<file path="src/rtl/dac_pkg.sv">
// Shared types and constants for the thermometer-code DAC receiver:
// FSM states, valid thermometer codes and the expected 8-sample frame.
package dac_pkg;

   localparam int unsigned CODE_W    = 4;
   localparam int unsigned LEVEL_W   = 3;
   localparam int unsigned PHASE_W   = 3;
   localparam int unsigned FRAME_LEN = 8;
   localparam int unsigned GOOD_W    = 4;
   localparam int unsigned MISS_W    = 3;
   localparam int unsigned ERR_W     = 8;

   typedef enum logic [1:0] {
      ST_HUNT   = 2'd0,
      ST_ALIGN  = 2'd1,
      ST_LOCKED = 2'd2
   } rx_state_e;

   localparam logic [CODE_W-1:0] CODE_0 = 4'b0000;
   localparam logic [CODE_W-1:0] CODE_1 = 4'b0001;
   localparam logic [CODE_W-1:0] CODE_2 = 4'b0011;
   localparam logic [CODE_W-1:0] CODE_3 = 4'b0111;
   localparam logic [CODE_W-1:0] CODE_4 = 4'b1111;

   // Expected code per frame phase 0..7
   localparam logic [CODE_W-1:0] EXP_CODE [FRAME_LEN] = '{
      CODE_0, CODE_1, CODE_2, CODE_3, CODE_4, CODE_0, CODE_0, CODE_0
   };

   localparam logic [ERR_W-1:0] ERR_MAX = 8'hFF;

endpackage

</file>
<file path="src/rtl/thermo2bin.sv">
// Combinational thermometer-to-binary decoder; any non-thermometer code
// decodes to level 0 with the bubble flag raised.
module thermo2bin
   import dac_pkg::*;
(
   input  logic [CODE_W-1:0]  code_i,
   output logic [LEVEL_W-1:0] level_c,
   output logic               bubble_c
);

   always_comb begin
      level_c  = '0;
      bubble_c = 1'b0;
      case (code_i)
         CODE_0:  level_c = 3'd0;
         CODE_1:  level_c = 3'd1;
         CODE_2:  level_c = 3'd2;
         CODE_3:  level_c = 3'd3;
         CODE_4:  level_c = 3'd4;
         default: bubble_c = 1'b1;
      endcase
   end

endmodule

</file>
<file path="src/rtl/dac_thermo_rx.sv">
// Thermometer-code DAC receiver: decodes samples, aligns to the 8-sample
// frame, tracks lock and counts mismatches. DAC_THERMO_RX_SYNC_EN adds a
// 2-flop input synchronizer ahead of the sample register.
module dac_thermo_rx
   import dac_pkg::*;
#(
   parameter int unsigned LOCK_FRAMES = 2,
   parameter int unsigned MISS_LIMIT  = 3
) (
   input  logic               dac_clk,
   input  logic               dac_rst_n,
   input  logic               en,
   input  logic [CODE_W-1:0]  b_in,
   input  logic               err_clr,
   output logic [LEVEL_W-1:0] level,
   output logic               level_vld,
   output logic               bubble_err,
   output logic               lock,
   output logic               frame_done,
   output logic [ERR_W-1:0]   err_cnt
);

   localparam logic [GOOD_W-1:0] LOCK_FRAMES_C = GOOD_W'(LOCK_FRAMES);
   localparam logic [MISS_W-1:0] MISS_LIMIT_C  = MISS_W'(MISS_LIMIT);

   logic [CODE_W-1:0] b_src;

`ifdef DAC_THERMO_RX_SYNC_EN
   logic [CODE_W-1:0] sync1_q, sync2_q;

   // Synchronizer stages freeze with en so the whole pipeline holds together
   always_ff @(posedge dac_clk or negedge dac_rst_n) begin
      if (!dac_rst_n) begin
         sync1_q <= '0;
         sync2_q <= '0;
      end else if (en) begin
         sync1_q <= b_in;
         sync2_q <= sync1_q;
      end
   end

   assign b_src = sync2_q;
`else
   assign b_src = b_in;
`endif

   rx_state_e          state_q, state_d;
   logic [PHASE_W-1:0] phase_q, phase_d;
   logic [GOOD_W-1:0]  good_q, good_d;
   logic [MISS_W-1:0]  miss_q, miss_d;
   logic               prev_zero_q, prev_zero_d;
   logic [CODE_W-1:0]  b_q, b_d;
   logic [LEVEL_W-1:0] level_q, level_d;
   logic               vld_q, vld_d;
   logic               bub_q, bub_d;
   logic               lock_q, lock_d;
   logic               fd_q, fd_d;
   logic [ERR_W-1:0]   err_q, err_d;

   logic [LEVEL_W-1:0] dec_level;
   logic               dec_bubble;
   logic [PHASE_W-1:0] phase_nxt;
   logic [GOOD_W-1:0]  good_inc;
   logic [MISS_W-1:0]  miss_inc;
   logic               mismatch;
   logic               wrap;

   thermo2bin u_thermo2bin (
      .code_i   (b_q),
      .level_c  (dec_level),
      .bubble_c (dec_bubble)
   );

   always_ff @(posedge dac_clk or negedge dac_rst_n) begin
      if (!dac_rst_n) begin
         state_q     <= ST_HUNT;
         phase_q     <= '0;
         good_q      <= '0;
         miss_q      <= '0;
         prev_zero_q <= 1'b0;
         b_q         <= '0;
         level_q     <= '0;
         vld_q       <= 1'b0;
         bub_q       <= 1'b0;
         lock_q      <= 1'b0;
         fd_q        <= 1'b0;
         err_q       <= '0;
      end else begin
         state_q     <= state_d;
         phase_q     <= phase_d;
         good_q      <= good_d;
         miss_q      <= miss_d;
         prev_zero_q <= prev_zero_d;
         b_q         <= b_d;
         level_q     <= level_d;
         vld_q       <= vld_d;
         bub_q       <= bub_d;
         lock_q      <= lock_d;
         fd_q        <= fd_d;
         err_q       <= err_d;
      end
   end

   // phase_q is the frame phase of the last accepted sample; b_q is judged
   // against the code one phase later.
   always_comb begin
      state_d     = state_q;
      phase_d     = phase_q;
      good_d      = good_q;
      miss_d      = miss_q;
      prev_zero_d = prev_zero_q;
      b_d         = b_q;
      level_d     = level_q;
      bub_d       = bub_q;
      vld_d       = 1'b0;
      fd_d        = 1'b0;
      err_d       = err_q;

      phase_nxt = phase_q + 3'd1;
      good_inc  = good_q + 4'd1;
      miss_inc  = miss_q + 3'd1;
      mismatch  = (b_q != EXP_CODE[phase_nxt]);
      wrap      = (phase_q == 3'd7);

      if (en) begin
         b_d         = b_src;
         level_d     = dec_level;
         bub_d       = dec_bubble;
         vld_d       = 1'b1;
         prev_zero_d = (b_q == CODE_0);

         case (state_q)
            ST_HUNT: begin
               if (b_q == CODE_1 && prev_zero_q) begin
                  state_d = ST_ALIGN;
                  phase_d = 3'd1;
                  good_d  = '0;
               end
            end
            ST_ALIGN: begin
               if (mismatch) begin
                  state_d = ST_HUNT;
                  good_d  = '0;
               end else begin
                  phase_d = phase_nxt;
                  if (wrap) begin
                     if (good_inc >= LOCK_FRAMES_C) begin
                        state_d = ST_LOCKED;
                        good_d  = '0;
                        miss_d  = '0;
                     end else begin
                        good_d = good_inc;
                     end
                  end
               end
            end
            ST_LOCKED: begin
               phase_d = phase_nxt;
               fd_d    = wrap;
               if (mismatch) begin
                  if (err_q != ERR_MAX) begin
                     err_d = err_q + 8'd1;
                  end
                  if (miss_inc >= MISS_LIMIT_C) begin
                     state_d = ST_HUNT;
                     miss_d  = '0;
                  end else begin
                     miss_d = miss_inc;
                  end
               end else begin
                  miss_d = '0;
               end
            end
            default: state_d = ST_HUNT;
         endcase
      end

      // Clear takes priority over a same-cycle increment
      if (err_clr) begin
         err_d = '0;
      end

      lock_d = (state_d == ST_LOCKED);
   end

   assign level      = level_q;
   assign level_vld  = vld_q;
   assign bubble_err = bub_q;
   assign lock       = lock_q;
   assign frame_done = fd_q;
   assign err_cnt    = err_q;

endmodule

</file>
<file path="config.mk">
export PLATFORM = asap7
export DESIGN_NAME = dac_thermo_rx
export DESIGN_NICKNAME = d
export VERILOG_FILES = /design/src/rtl/dac_pkg.sv /design/src/rtl/thermo2bin.sv /design/src/rtl/dac_thermo_rx.sv
export SDC_FILE = /design/constraint.sdc
export NUM_CORES = 1
export LEC_CHECK = 0
export BUFFER_PORTS_ARGS = -buffer_cell BUFx2_ASAP7_75t_R
export CAP_MARGIN = 30
export CORE_MARGIN = 2
export CORE_UTILIZATION = 56
export CORNER = BC
export DETAILED_ROUTE_END_ITERATION = 10
export PLACE_DENSITY = 0.81
export SYNTH_ARGS = -nofsm -noshare
export SYNTH_HDL_FRONTEND = slang
export SYNTH_SLANG_ARGS = --single-unit
</file>
<file path="constraint.sdc">
# times in ps, capacitances in fF
create_clock -name dac_clk -period 400 [get_ports dac_clk]
set_input_delay 80 -clock dac_clk [delete_from_list [all_inputs] [get_ports dac_clk]]
set_output_delay 80 -clock dac_clk [all_outputs]
set_load 1 [all_outputs]
</file>
## Yosys cells after proc, flatten, opt, wreduce, memory -nomap -nowiden

Memories as Yosys holds them, arrays and structs flattened.
Cells that the tools add are included.

- Register bits after elaboration: 32
- ROM bits: 32
- Input port bits: 8
- Output and inout port bits: 15
- Logic and storage cells: 85
- Memories: 1

- $add $sub $neg: 4
- Order comparisons: 3
- Equal/unequal tests: 15
- Multiplexer cells: 34
- Bitwise gates (word level): 1
- Reductions and logical operators: 15

Memories:

| name | words | bits a word | rd ports | clocked after Yosys merged registers in | write ports | RTL line | RTL |
|---|---|---|---|---|---|---|---|
| (name not given) | 8 | 4 | 1 | 0 | 0 | dac_thermo_rx.sv:122 | `mismatch = (b_q != EXP_CODE[phase_nxt]);` |

Operators with widths:

| operator | number |
|---|---|
| 8-bit 2-to-1 mux | 5 |
| 4-bit 2-to-1 mux | 6 |
| 3-bit 2-to-1 mux | 7 |
| 2-bit 2-to-1 mux | 7 |
| 3-bit one-hot mux with 4 select lines | 1 |
| 4-bit AND reduction | 3 |
| 2-bit nonzero test | 6 |
| 3-bit one-hot mux with 3 select lines | 1 |
| 8-bit by 1-bit adder with 8-bit output, second input constant | 1 |
| 2-bit != test, second input constant | 4 |
| 8-bit != test, second input constant | 1 |
| 4-bit one-hot mux with 2 select lines | 1 |
| 3-bit by 1-bit adder with 3-bit output, second input constant | 2 |
| 2-bit one-hot mux with 3 select lines | 1 |
| 3-bit one-hot mux with 2 select lines | 1 |
| 5-bit AND reduction | 1 |
| 5-bit OR reduction | 1 |
| 4-bit by 1-bit adder with 4-bit output, second input constant | 1 |
| 2-bit == test, second input constant | 2 |
| 4-bit by 1-bit == test with 1-bit output, second input constant | 1 |
| 4-bit by 2-bit == test with 1-bit output, second input constant | 1 |
| 4-bit by 3-bit == test with 1-bit output, second input constant | 1 |
| 4-bit == test, second input constant | 1 |
| 4-bit by 2-bit greater-or-equal comparator with 1-bit output, second input constant | 1 |
| other kinds (12) | 15 |

## Logic depth before layout (Yosys ltp)

- Depth in word-level cells: 10
- Mapped depth: 8
- Depth with buffers taken out: 6

## By module

A second synthesis with hierarchy kept.

- Cells, all modules: 178
- Area total of the unflattened synthesis: 24.640 um^2

By module, submodules not included:

| module | instances | cells an instance | area each (um^2) | sequential area each (um^2) |
|---|---|---|---|---|
| dac_thermo_rx | 1 | 170 | 23.809 | 10.614 |
| thermo2bin | 1 | 8 | 0.831 | 0.000 |

## Worst setup path after synthesis

Ideal clock, no wire load.

- Path type: reg2reg
- Start point: register b_q[2]
- End point: register lock_q, in the netlist lock
- Setup time: 14.8 ps
- Arrival time: 191.0 ps
- Required time: 385.2 ps
- Path slack: 194.2 ps
- Cell stages (with the launch flop): 8
- Buffers on the path: 1
- Period minus slack after synthesis: 205.8 ps
- Cell sequence: DFFASRHQNx1 > INVx1 > AND4x1 > OR2x2 > OA211x2 > BUFx6f > AO211x2 > AND3x2

- Word-level cells in the longest chain between the ends: 6
- Elaborated cells between the ends (all ways): 9
- Classes of those cells: eq/ne: 3; mux: 5; reduce/logical: 1

Ends and longest elaborated chain:

| item | RTL line | RTL |
|---|---|---|
| start: declaration | dac_thermo_rx.sv:52 | `logic [CODE_W-1:0] b_q, b_d;` |
| start signal: assignment | dac_thermo_rx.sv:81 | `b_q <= '0;` |
| start signal: assignment | dac_thermo_rx.sv:94 | `b_q <= b_d;` |
| 4-bit by 1-bit == test with 1-bit output | dac_thermo_rx.sv:134 | `if (b_q == CODE_1 && prev_zero_q) begin` |
| 1-bit logical AND | dac_thermo_rx.sv:134 |  |
| 2-bit 2-to-1 mux | dac_thermo_rx.sv:134 |  |
| 2-bit one-hot mux with 3 select lines (*) | dac_thermo_rx.sv:132 | `case (state_q)` |
| 2-bit 2-to-1 mux (*) | dac_thermo_rx.sv:125 | `if (en) begin` |
| 2-bit == test (*) | dac_thermo_rx.sv:183 | `lock_d = (state_d == ST_LOCKED);` |
| named net lock_d | dac_thermo_rx.sv:56 | `logic lock_q, lock_d;` |
| end signal: assignment | dac_thermo_rx.sv:98 | `lock_q <= lock_d;` |
| end: declaration | dac_thermo_rx.sv:56 |  |

The timed path passes the listed nets; every way through them passes the cells marked *.
A chain may end at the register's enable or synchronous reset.

## Final worst setup path

- Start point: register phase_q[1]
- End point: register good_q[0]

- Word-level cells in the longest chain between the ends: 8
- Elaborated cells between the ends (all ways): 11
- Classes of those cells: add/sub: 1; eq/ne: 3; mux: 4; bitwise: 1; reduce/logical: 1; memory: 1

Ends and longest elaborated chain:

| item | RTL line | RTL |
|---|---|---|
| start: declaration | dac_thermo_rx.sv:48 | `logic [PHASE_W-1:0] phase_q, phase_d;` |
| start signal: assignment | dac_thermo_rx.sv:90 | `phase_q <= phase_d;` |
| 3-bit by 1-bit adder with 3-bit output | dac_thermo_rx.sv:119 | `phase_nxt = phase_q + 3'd1;` |
| 3-bit NOT with 4-bit output (implied by the code) | dac_thermo_rx.sv:122 |  |
| memory 8 x 4 bit | -- |  |
| 4-bit 2-to-1 mux (implied by the code) (2 in a row) | dac_thermo_rx.sv:122 |  |
| 4-bit != test | dac_thermo_rx.sv:122 |  |
| 3-bit != test (no source line) or 4-bit 2-to-1 mux (tied branches) | -- |  |
| 4-bit AND reduction (no source line) or 4-bit one-hot mux with 2 select lines (tied branches) | -- |  |
| end signal: assignment | dac_thermo_rx.sv:91 | `good_q <= good_d;` |
| end: declaration | dac_thermo_rx.sv:49 | `logic [GOOD_W-1:0] good_q, good_d;` |

Several ways; a longest one is shown, not always the timed one. The select of a mux whose other input is x is not followed.

==> impl_results.md <==
- Outcome: finished clean
- Final slew viol count: 0
- Number of global-route vias before repair: 1585
- Slew of the pin with the lowest slew margin: 91.8 ps
- Gr usage total: 0.0466
- Initial DRC Count: 88
- Unrepaired setup endpoints after global routing: false
- Die area: 112 µm²
- Max Cap Viol: 0
- Final instance count without filler cells: 261
- DR vias: 1707
- WL M3: 220 µm
- Post-synth cell types: 32
- Fin area: 27.5 µm²
- Final worst path period share: 0.606
- Max Root-Sink Buffers: 2
- CP endpoint kind: flop
- CP Data Required Time: 428 ps
- First-pass GRT wire length: 706 µm
- PortBufs: 22
- Placed Cells: 258
- R2R Setup Slk: 157 ps
- M4 WL: 33 µm
- Yosys top cell by area: DFFASRHQNx1
- GRT overflow: 0
- Top cells by area, synth: DFFASRHQNx1, OAI21x1, INVx1
- Layout area overhead: 13.9%
- Final core utilization: 0.684
- Reg2reg end: good_q[0]$_DFFE_PN0P_
- Syn Std Cell Area: 24.2 µm²
- Maximum fanout along the worst path: 20
- Initial Util: 0.600
- Worst skew pair latency: 37 ps
- Number of fillers in the final layout: 206
- Rows: 23
- Post-place instance area: 27.3 µm²
- Fmax: 4120 MHz
- Final min period: 243 ps
- Final hold viol count: 0
- Worst reg2reg path depth: 6
- Power, Total: 173 µW
- Seq cells post-synth: 28
- Fin nets: 225
- Worst EP arrival: 270 ps
- Root Buffer: BUFx2
- Min Hold Slack: 41.7 ps
- VDD IR max: 0.00250 V
- Static leakage: 13.2 nW
- Drt total wl: 411 µm
- CTS hold repair buffers: 0
- Post-Synthesis Cells: 173
- Hold depth: 1
- PostCTS Resize Cnt: 0
- Die height: 10.6 µm
- Post-route setup slack: 157 ps
- Multi-input logic area: 11.2 µm²
- Final-report setup violation count: 0
- Vias per cell: 6.54
- Die W: 10.6 µm
- Setup tns final: 0 ps
- Worst hold start: miss_q[1]$_DFFE_PN0P_
- Total core area: 40.2 µm²
- Avg WL per Cell: 1.57 µm
- Clock Sinks: 28
- Clock slew at reported path FFs: 31 ps
- Storage element area: 10.6 µm²
- Antenna diode count: 0
- Power Density: 6280 nW/µm²
- TritonCTS buffer count: 3
- Share of layout cells above drive strength 1: 0.256
- Pre-CTS setup slack: 154 ps
- M2 wire length: 149 µm
- DP HPWL: 323 µm
- Largest net degree at the start of global routing: 29
- Placer congestion estimate: 0.495
- Worst hold path class: flop to flop
- Antenna-violating nets left: 0
- Sequential share of the synthesized area: 0.439
- Worst r2r src: phase_q[1]$_DFFE_PN0P_
- # Post-CTS Setup Buffers: 0
- Worst min-delay path endpoint: miss_q[1]$_DFFE_PN0P_
- Slew headroom: 0.713
- Worst Setup Path Type: flop to flop
- Post-route DRC: 0
- Syn Area/Cell: 0.140 µm²
- H-Tree Depth: 1
- Initial DRT Pass Iterations: 3
- Clock Skew: 4.11 ps
- Number of warning messages in the yosys log: 1
- CTS tree: done
- Ports: 23
- Post-synth top area share: 0.439
- Crit path launch type: flop
[critical path: stages, from the launching register on]
cell	delay, ps
DFFASRHQNx1	77
AND2x4	24
AO21x1	11
AND4x1	27
OA21x2	43
AND5x1	35
AO21x2	13
[routing by layer]
metal	GRT usage	share of wire	up-vias
M5	0.0101	0.017	0
M6	0	0	0
M3	0.102	0.54	94
M1	-	-	662
M4	0.0159	0.080	12
M2	0.0961	0.36	939
M7	0	0	-
[cell usage in the layout, fill, tap and decap left out, drive strengths merged, types with 5 or more instances in the layout]
cell type	count
INV	29
DFFASRHQN	28
TIEHI	28
BUF	25
OAI21	14
OR3	13
OA211	10
AO21	10
AND2	9
NOR2	8
AND5	6
AOI21	5
[report_power, final]
part / internal, mW / switching, mW
sequential: 0.0831 / 0.0101
clock: 0.0104 / 0.0283
combinational: 0.0167 / 0.0242
[state kept, by name, indices dropped and copies added, names as in the netlist]
| name | flops |
|---|---|
| b_q | 4 |
| frame_done | 1 |
| prev_zero_q | 1 |
| bubble_err | 1 |
| miss_q | 2 |
| phase_q | 3 |
| good_q | 1 |
| state_q | 2 |
| level_vld | 1 |
| err_cnt | 8 |
| lock | 1 |
| level | 3 |
[cell usage after synthesis]
cell type    number
AND3x2            1
AND4x1            3
BUFx3             3
DFFASRHQNx1      28
OR3x1            13
AND2x2            8
OR4x1             2
OAI21x1          14
OR2x2             2
AND3x1            1
NOR2x1            7
AOI21x1           5
OR4x2             2
OR5x1             4
AND2x4            1
TIEHIx1           1
AO21x1            9
BUFx6f            3
AO21x2            1
NOR2x2            1
XNOR2x1           1
NAND2x1           3
AO221x1           2
INVx1            29
OA211x2          10
AO22x1            1
AO32x1            2
AND5x1            6
NOR3x1            2
BUFx2             4
AO211x2           1
OA21x2            3
[worst max path at each step]
stage | to | slack [ps] | cells after the start | start
after global routing | good_q[0]$_DFFE_PN0P_ | 151 | 6 | phase_q[1]$_DFFE_PN0P_
final | good_q[0]$_DFFE_PN0P_ | 157 | 6 | phase_q[1]$_DFFE_PN0P_
after CTS | good_q[0]$_DFFE_PN0P_ | 160 | 6 | phase_q[1]$_DFFE_PN0P_
after floorplan | lock$_DFF_PN0_ | 194 | 7 | b_q[2]$_DFFE_PN0P_
after global placement | err_cnt[6]$_DFFE_PN0P_ | 157 | 6 | en
after detailed placement | err_cnt[6]$_DFFE_PN0P_ | 154 | 6 | en
[cell families (layout without fill, tap and decap cells)]
| kind of cell | count (synthesis) | in the layout | share of synthesized area |
|---|---|---|---|
| AO/OA/AOI/OAI | 48 | 48 | 0.226 |
| flip-flops | 28 | 28 | 0.439 |
| buffers and inverters | 39 | 54 | 0.0935 |
| XOR/XNOR | 1 | 1 | 0.00724 |
| other | 1 | 28 | 0.00181 |
| AND/OR/NAND/NOR | 56 | 56 | 0.232 |
[layout make-up]
| cell class | count | area share |
|---|---|---|
| Tap cell | 46 | 0.0488 |
| Clock buffer | 3 | 0.00795 |
| Tie cell | 28 | 0.0445 |
| Inverter | 29 | 0.0461 |
| Sequential cell | 28 | 0.386 |
| Timing Repair Buffer | 22 | 0.0583 |
| Multi-Input combinational cell | 105 | 0.409 |
No activity file was read; power rests on OpenSTA's default activity.
